--- config.mk ---
export PLATFORM = ihp-sg13g2
export DESIGN_NAME = seg7_scan_decoder_flat
export DESIGN_NICKNAME = d
export VERILOG_FILES = /design/src/rtl/seg7_scan_decoder_pkg.sv /design/src/rtl/seg7_scan_decoder_if.sv /design/src/rtl/seg7_glyph_decode.sv /design/src/rtl/seg7_scan_decoder.sv /design/src/flat_wrapper.sv
export SDC_FILE = /design/constraint.sdc
export NUM_CORES = 1
export LEC_CHECK = 0
export ABC_AREA = 1
export BUFFER_PORTS_ARGS = -buffer_cell sg13g2_buf_2
export CAP_MARGIN = 20
export CORE_MARGIN = 22
export CORE_UTILIZATION = 45
export DETAILED_ROUTE_END_ITERATION = 8
export PLACE_DENSITY = 0.69
export SYNTH_ARGS = -nofsm -noshare
export SYNTH_HDL_FRONTEND = slang
export SYNTH_SLANG_ARGS = --single-unit
--- constraint.sdc ---
create_clock -name clk -period 1.5 [get_ports clk]
set_input_delay 0.225 -clock clk [delete_from_list [all_inputs] [get_ports clk]]
set_output_delay 0.225 -clock clk [all_outputs]
set_load 0.01 [all_outputs]
--- src/rtl/seg7_scan_decoder_pkg.sv ---
// rtl/seg7_scan_decoder_pkg.sv - shared types, constants and glyph table for the scan decoder
package seg7_scan_decoder_pkg;

    localparam int          NUM_DIGITS  = 8;
    localparam int          SAMPLE_W    = 16;
    localparam logic [15:0] SAMPLE_IDLE = 16'hFFFF;
    localparam logic [6:0]  SEG_BLANK   = 7'h00;

    typedef struct packed {
        logic       valid;
        logic [3:0] nibble;
    } glyph_t;

    // Lit-segment pattern {a,b,c,d,e,f,g} (1 = lit) for each hex digit.
    function automatic logic [6:0] seg7_glyph(input logic [3:0] n);
        logic [6:0] pat;
        case (n)
            4'h0:    pat = 7'h7E;
            4'h1:    pat = 7'h30;
            4'h2:    pat = 7'h6D;
            4'h3:    pat = 7'h79;
            4'h4:    pat = 7'h33;
            4'h5:    pat = 7'h5B;
            4'h6:    pat = 7'h5F;
            4'h7:    pat = 7'h70;
            4'h8:    pat = 7'h7F;
            4'h9:    pat = 7'h7B;
            4'hA:    pat = 7'h77;
            4'hB:    pat = 7'h1F;
            4'hC:    pat = 7'h4E;
            4'hD:    pat = 7'h3D;
            4'hE:    pat = 7'h4F;
            default: pat = 7'h47;
        endcase
        return pat;
    endfunction

endpackage

--- src/rtl/seg7_scan_decoder_if.sv ---
// rtl/seg7_scan_decoder_if.sv - scanned 7-segment pin bundle (all lines active-low)
interface seg7_scan_if;
    logic [7:0] AN;
    logic       CA;
    logic       CB;
    logic       CC;
    logic       CD;
    logic       CE;
    logic       CF;
    logic       CG;
    logic       DP;

    modport master (output AN, CA, CB, CC, CD, CE, CF, CG, DP);
    modport slave  (input  AN, CA, CB, CC, CD, CE, CF, CG, DP);
endinterface

--- src/rtl/seg7_glyph_decode.sv ---
// rtl/seg7_glyph_decode.sv - combinational lit-segment pattern to {valid, nibble}
module seg7_glyph_decode
    import seg7_scan_decoder_pkg::*;
(
    input  logic [6:0] seg_i,
    output glyph_t     glyph_o
);

    always_comb begin
        glyph_o = '0;
        for (int n = 0; n < 16; n++) begin
            if (seg_i == seg7_glyph(4'(n))) begin
                glyph_o.valid  = 1'b1;
                glyph_o.nibble = 4'(n);
            end
        end
    end

endmodule

--- src/rtl/seg7_scan_decoder.sv ---
// rtl/seg7_scan_decoder.sv - rebuilds 8-digit display content from scanned anode/segment pins
module seg7_scan_decoder
    import seg7_scan_decoder_pkg::*;
#(
    parameter int SYNC_STAGES   = 2,
    parameter int STABLE_CYCLES = 4
) (
    input  logic        clk,
    input  logic        rst_n,
    seg7_scan_if.slave  scan,
    output logic [31:0] HEX,
    output logic [7:0]  HEX_VALID,
    output logic [7:0]  DP_LAT,
    output logic        FRAME_DONE,
    output logic        MULTI_ERR
);

    localparam int            CNT_W   = $clog2(STABLE_CYCLES + 1);
    localparam logic [CNT_W-1:0] CNT_MAX = CNT_W'(STABLE_CYCLES);

    logic [SAMPLE_W-1:0] sync_q [SYNC_STAGES];
    logic [SAMPLE_W-1:0] pins_raw;
    logic [SAMPLE_W-1:0] sample;
    logic [SAMPLE_W-1:0] prev_q;
    logic [CNT_W-1:0]    cnt_q, cnt_d;
    logic                captured_q, captured_d;
    logic [7:0]          seen_q, seen_d;
    logic [31:0]         hex_q, hex_d;
    logic [7:0]          valid_q, valid_d;
    logic [7:0]          dp_q, dp_d;
    logic                frame_q, frame_d;
    logic                err_q, err_d;

    logic [7:0] an;
    logic       changed, fire, one_hot, multi_hot;
    logic [2:0] digit_idx;
    logic [7:0] seen_next;
    glyph_t     glyph;

    assign pins_raw = {scan.AN, scan.CA, scan.CB, scan.CC, scan.CD,
                       scan.CE, scan.CF, scan.CG, scan.DP};
    assign sample   = sync_q[SYNC_STAGES-1];
    assign an       = ~sample[15:8];

    seg7_glyph_decode u_glyph (
        .seg_i   (~sample[7:1]),
        .glyph_o (glyph)
    );

    always_ff @(posedge clk) begin
        if (!rst_n) begin
            for (int k = 0; k < SYNC_STAGES; k++) sync_q[k] <= SAMPLE_IDLE;
        end else begin
            sync_q[0] <= pins_raw;
            for (int k = 1; k < SYNC_STAGES; k++) sync_q[k] <= sync_q[k-1];
        end
    end

    always_comb begin
        one_hot   = (an != 8'h00) && ((an & (an - 8'd1)) == 8'h00);
        multi_hot = (an != 8'h00) && !one_hot;
        digit_idx = '0;
        for (int i = 0; i < NUM_DIGITS; i++) begin
            if (an[i]) digit_idx = 3'(i);
        end
    end

    // A dwell fires exactly once: when the run length first hits the threshold.
    always_comb begin
        changed    = (sample != prev_q);
        cnt_d      = cnt_q;
        captured_d = captured_q;
        if (changed) begin
            cnt_d      = CNT_W'(1);
            captured_d = 1'b0;
        end else if (cnt_q != CNT_MAX) begin
            cnt_d = cnt_q + CNT_W'(1);
        end
        fire = (cnt_d == CNT_MAX) && !captured_d;
        if (fire) captured_d = 1'b1;
    end

    always_comb begin
        hex_d     = hex_q;
        valid_d   = valid_q;
        dp_d      = dp_q;
        frame_d   = 1'b0;
        err_d     = fire && multi_hot;
        seen_next = seen_q;
        if (fire && one_hot) begin
            hex_d[4*digit_idx +: 4] = glyph.nibble;
            valid_d[digit_idx]      = glyph.valid;
            dp_d[digit_idx]         = ~sample[0];
            seen_next               = seen_q | an;
        end
        // The completing digit belongs to the old frame, so the new mask starts empty.
        if (seen_next == 8'hFF) begin
            frame_d = 1'b1;
            seen_d  = 8'h00;
        end else begin
            seen_d  = seen_next;
        end
    end

    always_ff @(posedge clk) begin
        if (!rst_n) begin
            prev_q     <= SAMPLE_IDLE;
            cnt_q      <= '0;
            captured_q <= 1'b0;
            seen_q     <= '0;
            hex_q      <= '0;
            valid_q    <= '0;
            dp_q       <= '0;
            frame_q    <= 1'b0;
            err_q      <= 1'b0;
        end else begin
            prev_q     <= sample;
            cnt_q      <= cnt_d;
            captured_q <= captured_d;
            seen_q     <= seen_d;
            hex_q      <= hex_d;
            valid_q    <= valid_d;
            dp_q       <= dp_d;
            frame_q    <= frame_d;
            err_q      <= err_d;
        end
    end

    assign HEX        = hex_q;
    assign HEX_VALID  = valid_q;
    assign DP_LAT     = dp_q;
    assign FRAME_DONE = frame_q;
    assign MULTI_ERR  = err_q;

endmodule
--- src/flat_wrapper.sv ---
// flat-port wrapper written by rule: the top's interface ports become plain ports
module seg7_scan_decoder_flat import seg7_scan_decoder_pkg::*;
#(
    parameter int SYNC_STAGES   = 2,
    parameter int STABLE_CYCLES = 4
)
  (clk, rst_n, HEX, HEX_VALID, DP_LAT, FRAME_DONE, MULTI_ERR, scan_AN, scan_CA, scan_CB, scan_CC, scan_CD, scan_CE, scan_CF, scan_CG, scan_DP);
  seg7_scan_if scan_i ();
  input  logic clk;
  input  logic rst_n;
  output logic [31:0] HEX;
  output logic [7:0] HEX_VALID;
  output logic [7:0] DP_LAT;
  output logic FRAME_DONE;
  output logic MULTI_ERR;
  input wire logic [$bits(scan_i.AN)-1:0] scan_AN;
  input wire logic [$bits(scan_i.CA)-1:0] scan_CA;
  input wire logic [$bits(scan_i.CB)-1:0] scan_CB;
  input wire logic [$bits(scan_i.CC)-1:0] scan_CC;
  input wire logic [$bits(scan_i.CD)-1:0] scan_CD;
  input wire logic [$bits(scan_i.CE)-1:0] scan_CE;
  input wire logic [$bits(scan_i.CF)-1:0] scan_CF;
  input wire logic [$bits(scan_i.CG)-1:0] scan_CG;
  input wire logic [$bits(scan_i.DP)-1:0] scan_DP;
  assign scan_i.AN = scan_AN;
  assign scan_i.CA = scan_CA;
  assign scan_i.CB = scan_CB;
  assign scan_i.CC = scan_CC;
  assign scan_i.CD = scan_CD;
  assign scan_i.CE = scan_CE;
  assign scan_i.CF = scan_CF;
  assign scan_i.CG = scan_CG;
  assign scan_i.DP = scan_DP;
  seg7_scan_decoder #(.SYNC_STAGES(SYNC_STAGES), .STABLE_CYCLES(STABLE_CYCLES)) u_core (.clk(clk), .rst_n(rst_n), .scan(scan_i), .HEX(HEX), .HEX_VALID(HEX_VALID), .DP_LAT(DP_LAT), .FRAME_DONE(FRAME_DONE), .MULTI_ERR(MULTI_ERR));
endmodule
# == Word level (Yosys, flattened, before mapping) ==
# Memory sizes are Yosys's and may differ from the RTL's.
# Index checks and enable logic that the tools add are counted.
# totals
regBits,78
latch_bits,0
ramBits,32
rom_bits,0
inputBits,18
wordCells,94
mem_count,1
# mem_list
name,depth,width,read_ports,rd_ports_with_merged_regs,write_ports,line_no,text
u_core.sync_q,2,16,2,0,2,seg7_scan_decoder.sv:21,logic [SAMPLE_W-1:0] sync_q [SYNC_STAGES];
# classes
addsub,3
n_mul,0
div,0
n_lt_le_gt_ge,2
n_eq_ne,20
shift,2
n_mux,38
bitwise,8
n_reduce_logical,11
# ops
op,count
== test 7 bit (second input constant),12
2-to-1 mux 5 bit,16
negator 5 -> 34 bit,1
variable shift 4 x 34 -> 32 bit (first input constant),1
variable part select 4 x 34 -> 32 bit,1
bitwise mux 32 bit,1
2-to-1 mux 16 bit,2
== test 7 x 6 -> 1 bit (second input constant),3
2-to-1 mux 3 bit,6
bitwise mux 8 bit,2
inequality test 16 bit,1
AND 8 bit,1
== test 8 bit (second input constant),1
zero test 8 bit,1
2-to-1 mux 8 bit,1
NOT 8 bit,1
bitwise OR 8 bit,1
nonzero test 8 bit,1
subtractor 8 x 1 -> 8 bit (second input constant),1
== test 7 x 5 -> 1 bit (second input constant),1
2-to-1 mux 1 bit,7
NOT 7 bit,1
logical AND 1 bit,6
< comparator 3 x 4 -> 1 bit (second input constant),1
other kinds (10),14

# == Depth between registers and ports, before layout ==
# Gate-level depths: netlist of run 1.
# An unclocked memory read counts as a cell.
# depth
ltp_word,21
ltp_mapped,16

# == By module ==
# A second synthesis of run 1 with hierarchy kept.
# unflattened
hier_cells,556
area_unflattened_um2,9226.2
# by_module_without_submodules
mod,instances,cells_each,area_per_inst_um2,seq_area_each_um2
seg7_scan_decoder,1,482,8611.1,5388.8
seg7_glyph_decode,1,74,615.1,0.0

# == Worst setup path before layout of run 1 ==
# Ideal clock, no wire load.
# synth_timing
path_kind,register to register
startpoint,memory u_core.sync_q[1][7] (netlist: u_core.sync_q[0][23])
endpoint,register u_core.hex_q[12] (netlist: u_core.HEX[12])
setup_time_ns,0.118
t_arrival_ns,1.329
required_time_ns,1.382
path_slack_ns,0.053
stages_incl_launch_ff,13
period_less_slack_ns,1.447
path_cell_list,dfrbpq_1 > buf_8 > xnor2_1 > nand2_1 > nor2_2 > nand2_2 > nor3_2 > nand2_2 > nor3_2 > nand2_2 > inv_4 > a21oi_1 > nor2b_1
# synth_rtl
item,line_no,text
start: declaration,seg7_scan_decoder.sv:21,
end signal: assignment,seg7_scan_decoder.sv:111,hex_q <= '0;
end signal: assignment,seg7_scan_decoder.sv:121,hex_q <= hex_d;
end: declaration,seg7_scan_decoder.sv:28,"logic [31:0] hex_q, hex_d;"

==> results of run 1 <==
-- cells by family after synthesis --
logic type / after synthesis
AND/OR/NAND/NOR: 207
flip-flops: 110
AO/OA/AOI/OAI: 104
buffers and inverters: 97
XOR/XNOR: 18
other: 1
-- stage by stage --
| stage | power, W | area, um^2 |
|---|---|---|
| detailed placement | 0.00418 | 10600 |
| CTS | 0.00662 | 11500 |
| global placement | 0.00417 | 10600 |
| global route | 0.00678 | 11900 |
| floorplan | 0.00411 | 9750 |
| finish | 0.00661 | 11900 |
-- cell usage after synthesis, drive strengths merged (2+ instances only) --
cell type,count
a21oi,58
and2,2
buf,21
dfrbpq,110
inv,76
nand2,72
nand2b,42
nand3,15
nor2,39
nor2b,14
nor3,20
o21ai,44
xnor2,17
-- sequential cells by signal, summed over array words and instances, names as in the netlist --
register	count
u_core.MULTI_ERR	1
u_core.prev_q	16
u_core.FRAME_DONE	1
u_core.sync_q	32
u_core.seen_q	8
u_core.cnt_q	3
u_core.HEX_VALID	8
u_core.HEX	32
u_core.DP_LAT	8
u_core.captured_q	1
-- power groups by stage --
stage	clock network (W)	registers (W)	logic, W
after floorplan	0	0.00394	0.000175
after detailed placement	0	0.00394	0.000234
after global placement	0	0.00394	0.000231
final	0.00241	0.00392	0.000277
after global routing	0.00255	0.00392	0.000311
after CTS	0.00246	0.00391	0.000240
-- layer usage --
layer,track usage,routed length [um],vias to the layer above
Metal2,0.160,8910,1671
Metal1,-,-,2175
Metal3,0.0988,6850,90
Metal4,0.000532,446,0
Metal5,0,0,-
-- area by class of cell --
cell class / instances / area, um^2
clock inverters: 2 / 10.9
multi-input cells: 329 / 3210
flip-flops and latches: 110 / 5410
fillers: 1043 / 7720
clock buffers: 17 / 749
tie cells: 110 / 798
inverters: 76 / 432
repair buffers: 145 / 1340
-- placed cells by master (no fill, tap or decap) --
cell	synthesis	final
tiehi	1	110
dfrbpq_1	110	98
buf_2	4	78
inv_1	74	70
buf_1	14	56
nand2_1	65	50
a21oi_1	58	45
o21ai_1	44	44
nand2b_1	41	41
nand2_2	7	22
nor2_1	38	21
nor2_2	1	18
xnor2_1	17	17
buf_16	0	16
nand3_1	15	15
nor2b_1	14	13
a21oi_2	0	13
dfrbpq_2	0	12
nor3_2	2	11
nor3_1	18	9
buf_8	2	8
inv_2	1	7
buf_4	1	4
and2_1	2	2
nand2b_2	1	1
xor2_1	1	1
nand4_1	1	1
nor2b_2	0	1
nor4_2	0	1
nand3b_1	1	1
a22oi_1	1	1
inv_4	1	1
a21o_1	1	1
-- worst reg2reg max path: stages (launching register included) --
cell	delay, ns
dfrbpq_1	0.23
xnor2_1	0.12
nand2_1	0.08
nor2_2	0.06
nand2_2	0.07
nor3_2	0.16
nand2_2	0.09
nor3_2	0.18
nand2_2	0.11
buf_2	0.11
inv_4	0.04
a21oi_2	0.05
nor2b_1	0.08
-- final timing paths --
check	from	endpoint	slack [ns]	cells past startpoint
worst max register to register	u_core.sync_q[0][30]	u_core.HEX[14]	0.008	12
worst min register to register	u_core.sync_q[0][11]	u_core.sync_q[0][27]	0.26	1
worst min-delay path	scan_AN[3]	u_core.sync_q[0][11]	0.08	2
worst max-delay path	u_core.sync_q[0][30]	u_core.HEX[14]	0.008	12
-- timing repair --
item | 4_1_cts | 5_1_grt
pin swaps | 4 | 25
endpoints found under the hold margin | 0 | 0
setup buffers | 4 | 15
gates resized for setup | 16 | 81
endpoints found under the setup margin | 47 | 57
==> reports/qor.yml, run 1 <==
synth:
  synth_comb_area_leader: "simple AND/OR/NAND/NOR gates"
  synth_simple_gate_area_frac: 0.193
  synth_cell_types: 29
  netlist_instances: 537
  syn_area_um2: 8960
  ys.flop_type: "dfrbpq_1"
  synth_compound_area_frac: 0.106
  synth_area_per_cell_um2: 16.7
  synthMuxAreaShare: 0
  synth_xor_area_frac: 0.0292
  synthTopCellsByArea: "dfrbpq_1 60%, a21oi_1 5.9%, nand2_1 5.3%"
  synth-seq-cells: 110
  seq_area_frac_synth: 0.601
  yosysTopAreaCell: "dfrbpq_1"
  yosysWarnings: 1
  synth.top_cell.area_share: 0.601
timing:
  finalMaxSlewViolations: 0
  relSlewSlack: 0.885
  post-route-min-period_ns: 1.49
  skew_ns: 0.00357
  drv_fanout: 1
  hold_slack_ns: 0.0816
  period_share: 0.995
  finalHoldViolCount: 0
  clock.fmax_mhz: 670
  tightest_slew_ns: 0.288
  timing.final.ws_setup_ns: 0.00805
  fin_tns_setup_ns: 0
  setup_violations: 0
  rsz0062_at_grt: "yes"
power_and_ir_drop:
  power_switching_w: 0.00100
  power_frac_comb: 0.042
  power.leakage_nw: 555
  p_int_w: 0.00560
  vdd_drop_max_mv: 6.93
  switching_share: 0.152
  p_seq_frac: 0.593
  p_per_area_nw_per_um2: 553
  p_clk_frac: 0.365
placement:
  dp_cells: 752
  dp_hpwl_um: 12300
  portBuffers: 67
  gp_congestion: 0.514
  pre_cts_ws_ns: -0.0832
drt:
  drtIter0Drc: 190
  dr_total_vias: 3936
  dr.pass1.iters: 5
  post_drt_wl_per_cell_um: 20.5
  drc: 0
  antenna_left: 0
  wl_um: 16200
  vias_per_cell: 4.99
clock_network:
  cts_sinks: 110
  clk_path_buf_depth: 2
  htreeDepth: 4
  clk_latency_ns: 0.30
  cts_made_buffers: 17
  cts_root_buffer: "buf_8"
  cts_tree: "done"
  clkSlewWorstSetupHoldPaths_ns: 0.03
  ctsHoldBuffers: 0
cells_and_area:
  drive_gt1_frac: 0.245
  post-route-util: 0.607
  nets: 807
  final_cells: 789
  area_growth_pct: 33.4
  n_antenna_cell: 0
floorplan:
  die_h_um: 185
  n_tap_cell: 0
  dieArea_um2: 34300
  ios: 68
  start_util: 0.455
  row_count: 37
  core-area_um2: 19700
  die_w_um: 185
setup_path:
  crit_path_start_kind: "flop"
  worstPathCellList: "xnor2_1 -> nand2_1 -> nor2_2 -> nand2_2 -> nor3_2 -> nand2_2 -> nor3_2 -> nand2_2 -> buf_2 -> inv_4 -> a21oi_2 -> nor2b_1"
  cp_top_family: "simple AND/OR/NAND/NOR gates"
  critPathKind: "flop to flop"
  critPathRequiredTime_ns: 1.69
  crit_path_max_incr_delay_ns: 0.23
  worst-path-buf-inv: 2
  crit_path_top_delay_cell: "dfrbpq_1"
  arrival_ns: 1.68
  end_kind: "flop"
  crit_fanout: 5
  crit_top_cell: "nand2_2"
grt:
  grt_usage: 0.0631
  antenna_found_initial: 0
  grt_pass1_vias: 4055
  grt_max_degree: 17
  grt_pass1_wl_um: 24600
  gr-total-overflow: 0
worst_hold_path:
  min_path_type: "input pin to flop"
flow_run:
  maxCapViolations: 0
outcome:
  violations: "max-fanout violations"
  status: "finished with violations"
(Power assumes the default switching activity.)
==> run 2, diff against run 1 <==
Clock period 1.5 ns to 1.3 ns, I/O delays scaled along.
==> run 2 against run 1 <==
The flow finishes with violations (max-fanout violations, negative setup slack). Clock skew is 0.0070 ns higher. Core utilization rose by 4.4 points. Maximum frequency decreased by 2.8%. Setup slack worse by 0.24 ns. Non-clock buffer count is 76 higher. Critical path type unchanged. Largest cell class unchanged. Largest power group unchanged. Highest routed layer is now Metal5.
==> reports/qor.yml, run 2 (synthesis results as in run 1) <==
floorplan:
  dieArea_um2: 34300  # unchanged
  row_count: 37  # unchanged
  die_w_um: 185  # unchanged
  ios: 68  # unchanged
  start_util: 0.455  # unchanged
  die_h_um: 185  # unchanged
  core-area_um2: 19700  # unchanged
  n_tap_cell: 0  # unchanged
cells_and_area:
  final_common_cell: "buf_1"  # was tiehi
  nFillCells: 985  # was 1,043
  mostFrequentLayoutCells: "132 x buf_1, 110 x tiehi, 95 x dfrbpq_1, 85 x buf_2, 68 x inv_1"  # was 110 x tiehi, 98 x dfrbpq_1, 78 x buf_2, 70 x inv_1, 56 x buf_1
  area_growth_pct: 42.9  # was 33.4%
  drive_gt1_frac: 0.265  # was 0.245
  multiInputGateArea_um2: 3330  # was 3210 um^2
  n_antenna_cell: 0  # unchanged
  ff_latch_area_um2: 5420  # was 5410 um^2
  nets: 883  # was 807
timing:
  setup_violations: 57  # was 0
  rsz0062_at_grt: "yes"  # unchanged
  timing.final.ws_setup_ns: -0.235  # was 0.00805 ns
  period_share: 1.18  # was 0.995
  drv_fanout: 1  # unchanged
  skew_ns: 0.0106  # was 0.00357 ns
  post-route-min-period_ns: 1.54  # was 1.49 ns
  relSlewSlack: 0.910  # was 0.885
  tightest_slew_ns: 0.225  # was 0.288 ns
  fin_tns_setup_ns: -9.34  # was 0 ns
  clock.fmax_mhz: 651  # was 670 MHz
  finalMaxSlewViolations: 0  # unchanged
  finalHoldViolCount: 0  # unchanged
worst_hold_path:
  min_path_type: "input pin to flop"  # unchanged
  hp-start: "scan_AN[3]"  # unchanged
  hold_depth: 2  # unchanged
  whs_endpoint: "u_core.sync_q[0][11]"  # unchanged
setup_path:
  arrival_ns: 1.71  # was 1.68 ns
  r2r_slack_ns: -0.24  # was 0.008 ns
  cp_top_family: "simple AND/OR/NAND/NOR gates"  # unchanged
  crit_top_cell: "nor3_2"  # was nand2_2
  worstPathCellList: "xnor2_1 -> nand2_1 -> nor2_2 -> nand2_2 -> nor3_2 -> buf_1 -> nand2_2 -> nor3_2 -> buf_1 -> buf_2 -> buf_8 -> a21oi_2 -> nor3_2"  # was xnor2_1 -> nand2_1 -> nor2_2 -> nand2_2 -> nor3_2 -> nand2_2 -> nor3_2 -> nand2_2 -> buf_2 -> inv_4 -> a21oi_2 -> nor2b_1
  crit_path_top_delay_cell: "dfrbpq_1"  # unchanged
  critPathKind: "flop to flop"  # unchanged
  crit_path_start_kind: "flop"  # unchanged
  crit_path_max_incr_delay_ns: 0.23  # about the same
  rr_endpoint: "u_core.HEX[9]"  # was u_core.HEX[14]
  critPathRequiredTime_ns: 1.47  # was 1.69 ns
  rr_startpoint: "u_core.sync_q[0][28]"  # was u_core.sync_q[0][30]
  worst-path-buf-inv: 4  # was 2
  end_kind: "flop"  # unchanged
  rr_worst_depth: 13  # was 12
  crit_fanout: 5  # unchanged
grt:
  grt_pass1_wl_um: 27400  # was 24,600 um
  grt_usage: 0.0696  # was 0.0631
  grt_pass1_vias: 4422  # was 4,055
  gr-total-overflow: 0  # unchanged
  antenna_found_initial: 0  # unchanged
  grt_max_degree: 17  # unchanged
clock_network:
  htreeDepth: 4  # unchanged
  clk_latency_ns: 0.30  # about the same
  cts_root_buffer: "buf_8"  # unchanged
  clk_path_buf_depth: 2  # unchanged
  cts_made_buffers: 17  # unchanged
  clkSlewWorstSetupHoldPaths_ns: 0.03  # about the same
  cts_sinks: 110  # unchanged
  cts_tree: "done"  # unchanged
  ctsHoldBuffers: 0  # unchanged
drt:
  dr_total_vias: 4309  # was 3,936
  drtIter0Drc: 221  # was 190
  drt-metal2-wl_um: 9790  # was 8910 um
  dr_wl_metal3_um: 7350  # was 6850 um
  dr.pass1.iters: 4  # was 5
  antenna_left: 0  # unchanged
  wl_um: 17600  # was 16,200 um
  vias_per_cell: 4.91  # was 4.99
  post_drt_wl_per_cell_um: 20.1  # was 20.5 um
  drc: 0  # unchanged
  wl_metal4_um: 490  # was 446 um
outcome:
  status: "finished with violations"  # unchanged
  violations: "max-fanout violations, negative setup slack"  # was max-fanout violations
placement:
  portBuffers: 67  # unchanged
  dp_hpwl_um: 13200  # was 12,300 um
  gp_congestion: 0.525  # was 0.514
  pre_cts_ws_ns: -0.315  # was -0.0832 ns
power_and_ir_drop:
  p_per_area_nw_per_um2: 611  # was 553 nW/um^2
  p_total_w: 0.00783  # was 0.00661 W
  power.leakage_nw: 516  # was 555 nW
  vdd_drop_max_mv: 12.1  # was 6.93 mV
flow_run:
  maxCapViolations: 0  # unchanged
-- run 2: changes by cell type in the layout (fill, tap and decap cells not counted), moves of 2 or more --
cell	before	now
buf_8	8	12
inv_1	70	68
nand2_2	22	24
nand2_1	50	48
a21oi_2	13	34
inv_4	1	3
dfrbpq_1	98	95
dfrbpq_2	12	15
buf_2	78	85
a21oi_1	45	24
buf_1	56	132
-- run 2: layer usage --
layer / global-route usage / up-vias / part of all wire
Metal1: - / 2346 / -
Metal5: 0 / - / 0.00062
Metal2: 0.180 / 1885 / 0.55
Metal3: 0.106 / 76 / 0.42
Metal4: 0.00120 / 2 / 0.028
-- run 2: layout make-up --
class                           count  area share
Timing Repair Buffer              221       0.154
Multi-Input combinational cell    329       0.260
Sequential cell                   110       0.423
Clock inverter                      2    0.000850
Clock buffer                       29      0.0653
Inverter                           76      0.0346
Tie cell                          110      0.0623
-- run 2: metrics by stage --
stage	utilization	area (um^2)	cells	hold slack, ns
3_3_place_gp	0.572	11200	821	0.255
2_1_floorplan	-	9810	646	0.253
4_1_cts	0.635	12500	869	0.0383
6_report	0.651	12800	877	0.0565
3_5_place_dp	0.572	11200	821	0.257
5_1_grt	0.651	12800	877	0.0269
-- run 2: repair_timing --
item / in CTS / in global routing
gates resized for setup: 64 / 58
pin swaps: 27 / 39
setup endpoints to repair: 57 / 57
setup buffers: 17 / 12
-- run 2: how the worst max path moves through the flow --
stage / startpoint / endpoint / slack (ns) / cells past startpoint
2_1_floorplan: u_core.sync_q[0][23] / u_core.HEX[12] / -0.13 / 12
3_3_place_gp: u_core.sync_q[0][24] / u_core.DP_LAT[5] / -0.18 / 13
3_5_place_dp: u_core.sync_q[0][24] / u_core.seen_q[1] / -0.31 / 15
4_1_cts: u_core.sync_q[0][26] / u_core.HEX[12] / -0.19 / 13
5_1_grt: u_core.sync_q[0][25] / u_core.seen_q[1] / -0.41 / 15
6_report: u_core.sync_q[0][28] / u_core.HEX[9] / -0.24 / 13
-- run 2: worst register-to-register path: cells and delay by family (launching register included) --
| family | cells | stage delay [ns] |
|---|---|---|
| xor gates and xnor gates | 1 | 0.11 |
| DFF | 1 | 0.23 |
| AOI/OAI and AO/OA | 1 | 0.06 |
| and+or+nand+nor | 7 | 0.61 |
| buffers and inverters | 4 | 0.40 |
-- run 2: where the power goes --
part,total (W),internal (W),switching (W)
sequential,0.00452,0.00450,0.0000204
clock,0.00294,0.00195,0.000993
combinational,0.000365,0.000146,0.000219
total,0.00783,0.00659,0.00123
==> run 3, diff against run 2 <==
Clock period 1.3 ns to 1.24 ns, I/O delays scaled along.
==> run 3 against run 2 <==
The run still ends with max-fanout violations, negative setup slack unresolved. Worst hold slack worse by 0.017 ns. First-iteration DRC count fell by 11%. Setup slack got worse by 0.10 ns. Register-to-register slack worse by 0.10 ns. Non-clock buffer count grew 15. Total power up 4.8%. Die area stayed put. Sequential cell count is the same. Critical endpoint is now u_core.HEX[23]. Largest power group unchanged.
==> reports/qor.yml, run 3 (synthesis results as in run 1) <==
outcome:
  status: "finished with violations"  # unchanged
  violations: "max-fanout violations, negative setup slack"  # unchanged
setup_path:
  end_kind: "flop"  # unchanged
  crit_fanout: 6  # was 5
  arrival_ns: 1.75  # was 1.71 ns
  crit_path_top_delay_cell: "dfrbpq_2"  # was dfrbpq_1
  crit_path_max_incr_delay_ns: 0.21  # was 0.23 ns
  r2r_slack_ns: -0.34  # was -0.24 ns
  rr_worst_depth: 13  # unchanged
  critPathKind: "flop to flop"  # unchanged
  worstPathCellList: "nand2_2 -> nor2_2 -> buf_2 -> a21oi_2 -> nor3_2 -> buf_8 -> buf_1 -> nand4_1 -> buf_2 -> nor2_2 -> buf_8 -> o21ai_1 -> a21oi_1"  # was xnor2_1 -> nand2_1 -> nor2_2 -> nand2_2 -> nor3_2 -> buf_1 -> nand2_2 -> nor3_2 -> buf_1 -> buf_2 -> buf_8 -> a21oi_2 -> nor3_2
  rr_endpoint: "u_core.HEX[23]"  # was u_core.HEX[9]
  critPathRequiredTime_ns: 1.41  # was 1.47 ns
  rr_startpoint: "u_core.sync_q[0][27]"  # was u_core.sync_q[0][28]
  crit_path_start_kind: "flop"  # unchanged
power_and_ir_drop:
  power.leakage_nw: 510  # was 516 nW
  p_per_area_nw_per_um2: 636  # was 611 nW/um^2
  p_total_w: 0.00820  # was 0.00783 W
  vdd_drop_max_mv: 9.40  # was 12.1 mV
flow_run:
  maxCapViolations: 0  # unchanged
timing:
  drv_fanout: 1  # unchanged
  relSlewSlack: 0.909  # was 0.910
  finalMaxSlewViolations: 0  # unchanged
  setup_violations: 57  # unchanged
  tightest_slew_ns: 0.227  # was 0.225 ns
  finalHoldViolCount: 0  # unchanged
  timing.final.ws_setup_ns: -0.340  # was -0.235 ns
  hold_slack_ns: 0.0392  # was 0.0565 ns
  skew_ns: 0.00667  # was 0.0106 ns
  clock.fmax_mhz: 633  # was 651 MHz
  rsz0062_at_grt: "yes"  # unchanged
  post-route-min-period_ns: 1.58  # was 1.54 ns
  period_share: 1.27  # was 1.18
cells_and_area:
  final_cells: 892  # was 877
  area_growth_pct: 43.9  # was 42.9%
  mostFrequentLayoutCells: "148 x buf_1, 110 x tiehi, 101 x dfrbpq_1, 81 x buf_2, 68 x inv_1"  # was 132 x buf_1, 110 x tiehi, 95 x dfrbpq_1, 85 x buf_2, 68 x inv_1
  final_common_cell: "buf_1"  # unchanged
  final_cell_area_um2: 12900  # was 12,800 um^2
  nFillCells: 989  # was 985
  drive_gt1_frac: 0.246  # was 0.265
  nets: 898  # was 883
  n_antenna_cell: 0  # unchanged
grt:
  antenna_found_initial: 0  # unchanged
  grt_pass1_wl_um: 26800  # was 27,400 um
  grt_max_degree: 17  # unchanged
  grt_usage: 0.0686  # was 0.0696
  grt_pass1_vias: 4374  # was 4,422
  gr-total-overflow: 0  # unchanged
drt:
  antenna_left: 0  # unchanged
  drtIter0Drc: 196  # was 221
  wl_metal4_um: 599  # was 490 um
  drc: 0  # unchanged
  dr.pass1.iters: 4  # unchanged
  wl_um: 17400  # was 17,600 um
  drt-metal2-wl_um: 9700  # was 9790 um
  dr_total_vias: 4293  # was 4,309
  dr_wl_metal3_um: 7110  # was 7350 um
  post_drt_wl_per_cell_um: 19.5  # was 20.1 um
  vias_per_cell: 4.81  # was 4.91
placement:
  portBuffers: 67  # unchanged
  pre_cts_ws_ns: -0.325  # was -0.315 ns
  dp_cells: 828  # was 821
  dpl_cell_area_um2: 11300  # was 11,200 um^2
  gp_congestion: 0.522  # was 0.525
  dp_hpwl_um: 12900  # was 13,200 um
worst_hold_path:
  hold_depth: 2  # unchanged
  whs_endpoint: "u_core.sync_q[0][9]"  # was u_core.sync_q[0][11]
  min_path_type: "input pin to flop"  # unchanged
  hp-start: "scan_AN[1]"  # was scan_AN[3]
clock_network:
  clk_path_buf_depth: 2  # unchanged
  cts_sinks: 110  # unchanged
  ctsHoldBuffers: 0  # unchanged
  clk_latency_ns: 0.30  # about the same
  clkSlewWorstSetupHoldPaths_ns: 0.03  # about the same
  htreeDepth: 4  # unchanged
  cts_root_buffer: "buf_8"  # unchanged
  cts_tree: "done"  # unchanged
  cts_made_buffers: 17  # unchanged
floorplan:
  row_count: 37  # unchanged
  die_h_um: 185  # unchanged
  die_w_um: 185  # unchanged
  ios: 68  # unchanged
  dieArea_um2: 34300  # unchanged
  n_tap_cell: 0  # unchanged
  core-area_um2: 19700  # unchanged
  start_util: 0.455  # unchanged
-- run 3: cell count changes in the layout (fill, tap and decap cells not counted), sizes merged --
cell / change
buf: +15
-- run 3: stage by stage --
| step | setup TNS, ns | utilization |
|---|---|---|
| 6_report | -14.64 | 0.655 |
| 5_1_grt | -20.53 | 0.655 |
| 4_1_cts | -10.45 | 0.634 |
| 3_5_place_dp | -12.96 | 0.574 |
| 3_3_place_gp | -9.68 | 0.574 |
| 2_1_floorplan | -4.85 | - |
-- run 3: cell type report --
class	instances	area [um^2]	share of cell area
clock buffer	29	836	0.0649
clock inverter	2	10.9	0.000844
inverter	76	446	0.0346
multi-input combinational	329	3280	0.254
sequential	110	5410	0.419
tie	110	798	0.0619
timing repair buffer	236	2120	0.164
-- run 3: metal layers --
metal,vias to the layer above,global-route usage,share of wire
Metal1,2370,-,-
Metal2,1833,0.180,0.56
Metal3,87,0.102,0.41
Metal4,3,0.00213,0.034
Metal5,-,0,0.00098
-- run 3: worst max path at each step --
stage	startpoint	to	slack, ns	cells after the start
2_1_floorplan	u_core.sync_q[0][23]	u_core.HEX[12]	-0.19	12
3_3_place_gp	u_core.sync_q[0][26]	u_core.HEX[22]	-0.21	12
3_5_place_dp	u_core.sync_q[0][24]	u_core.seen_q[1]	-0.32	15
4_1_cts	u_core.sync_q[0][25]	u_core.HEX[15]	-0.25	14
5_1_grt	u_core.sync_q[0][26]	u_core.HEX[23]	-0.44	14
6_report	u_core.sync_q[0][27]	u_core.HEX[23]	-0.34	13
-- run 3: critical path, delay by kind of cell (launching register included) --
family,cells,cell delay [ns]
flip-flops,1,0.21
AND/OR/NAND/NOR,5,0.50
buffers and inverters,5,0.50
AO/OA/AOI/OAI,3,0.24
-- run 3: power breakdown --
group          switching [W]  internal, W  total [W]
Clock                0.00102      0.00205    0.00307
Sequential         0.0000208      0.00471    0.00473
Combinational       0.000233     0.000168   0.000401
Total                0.00127      0.00693    0.00820
-- run 3: what timing repair did --
item,4_1_cts,5_1_grt
gates resized for setup,48,56
setup buffers,19,16
pin swaps,37,31
setup endpoints to repair,57,60
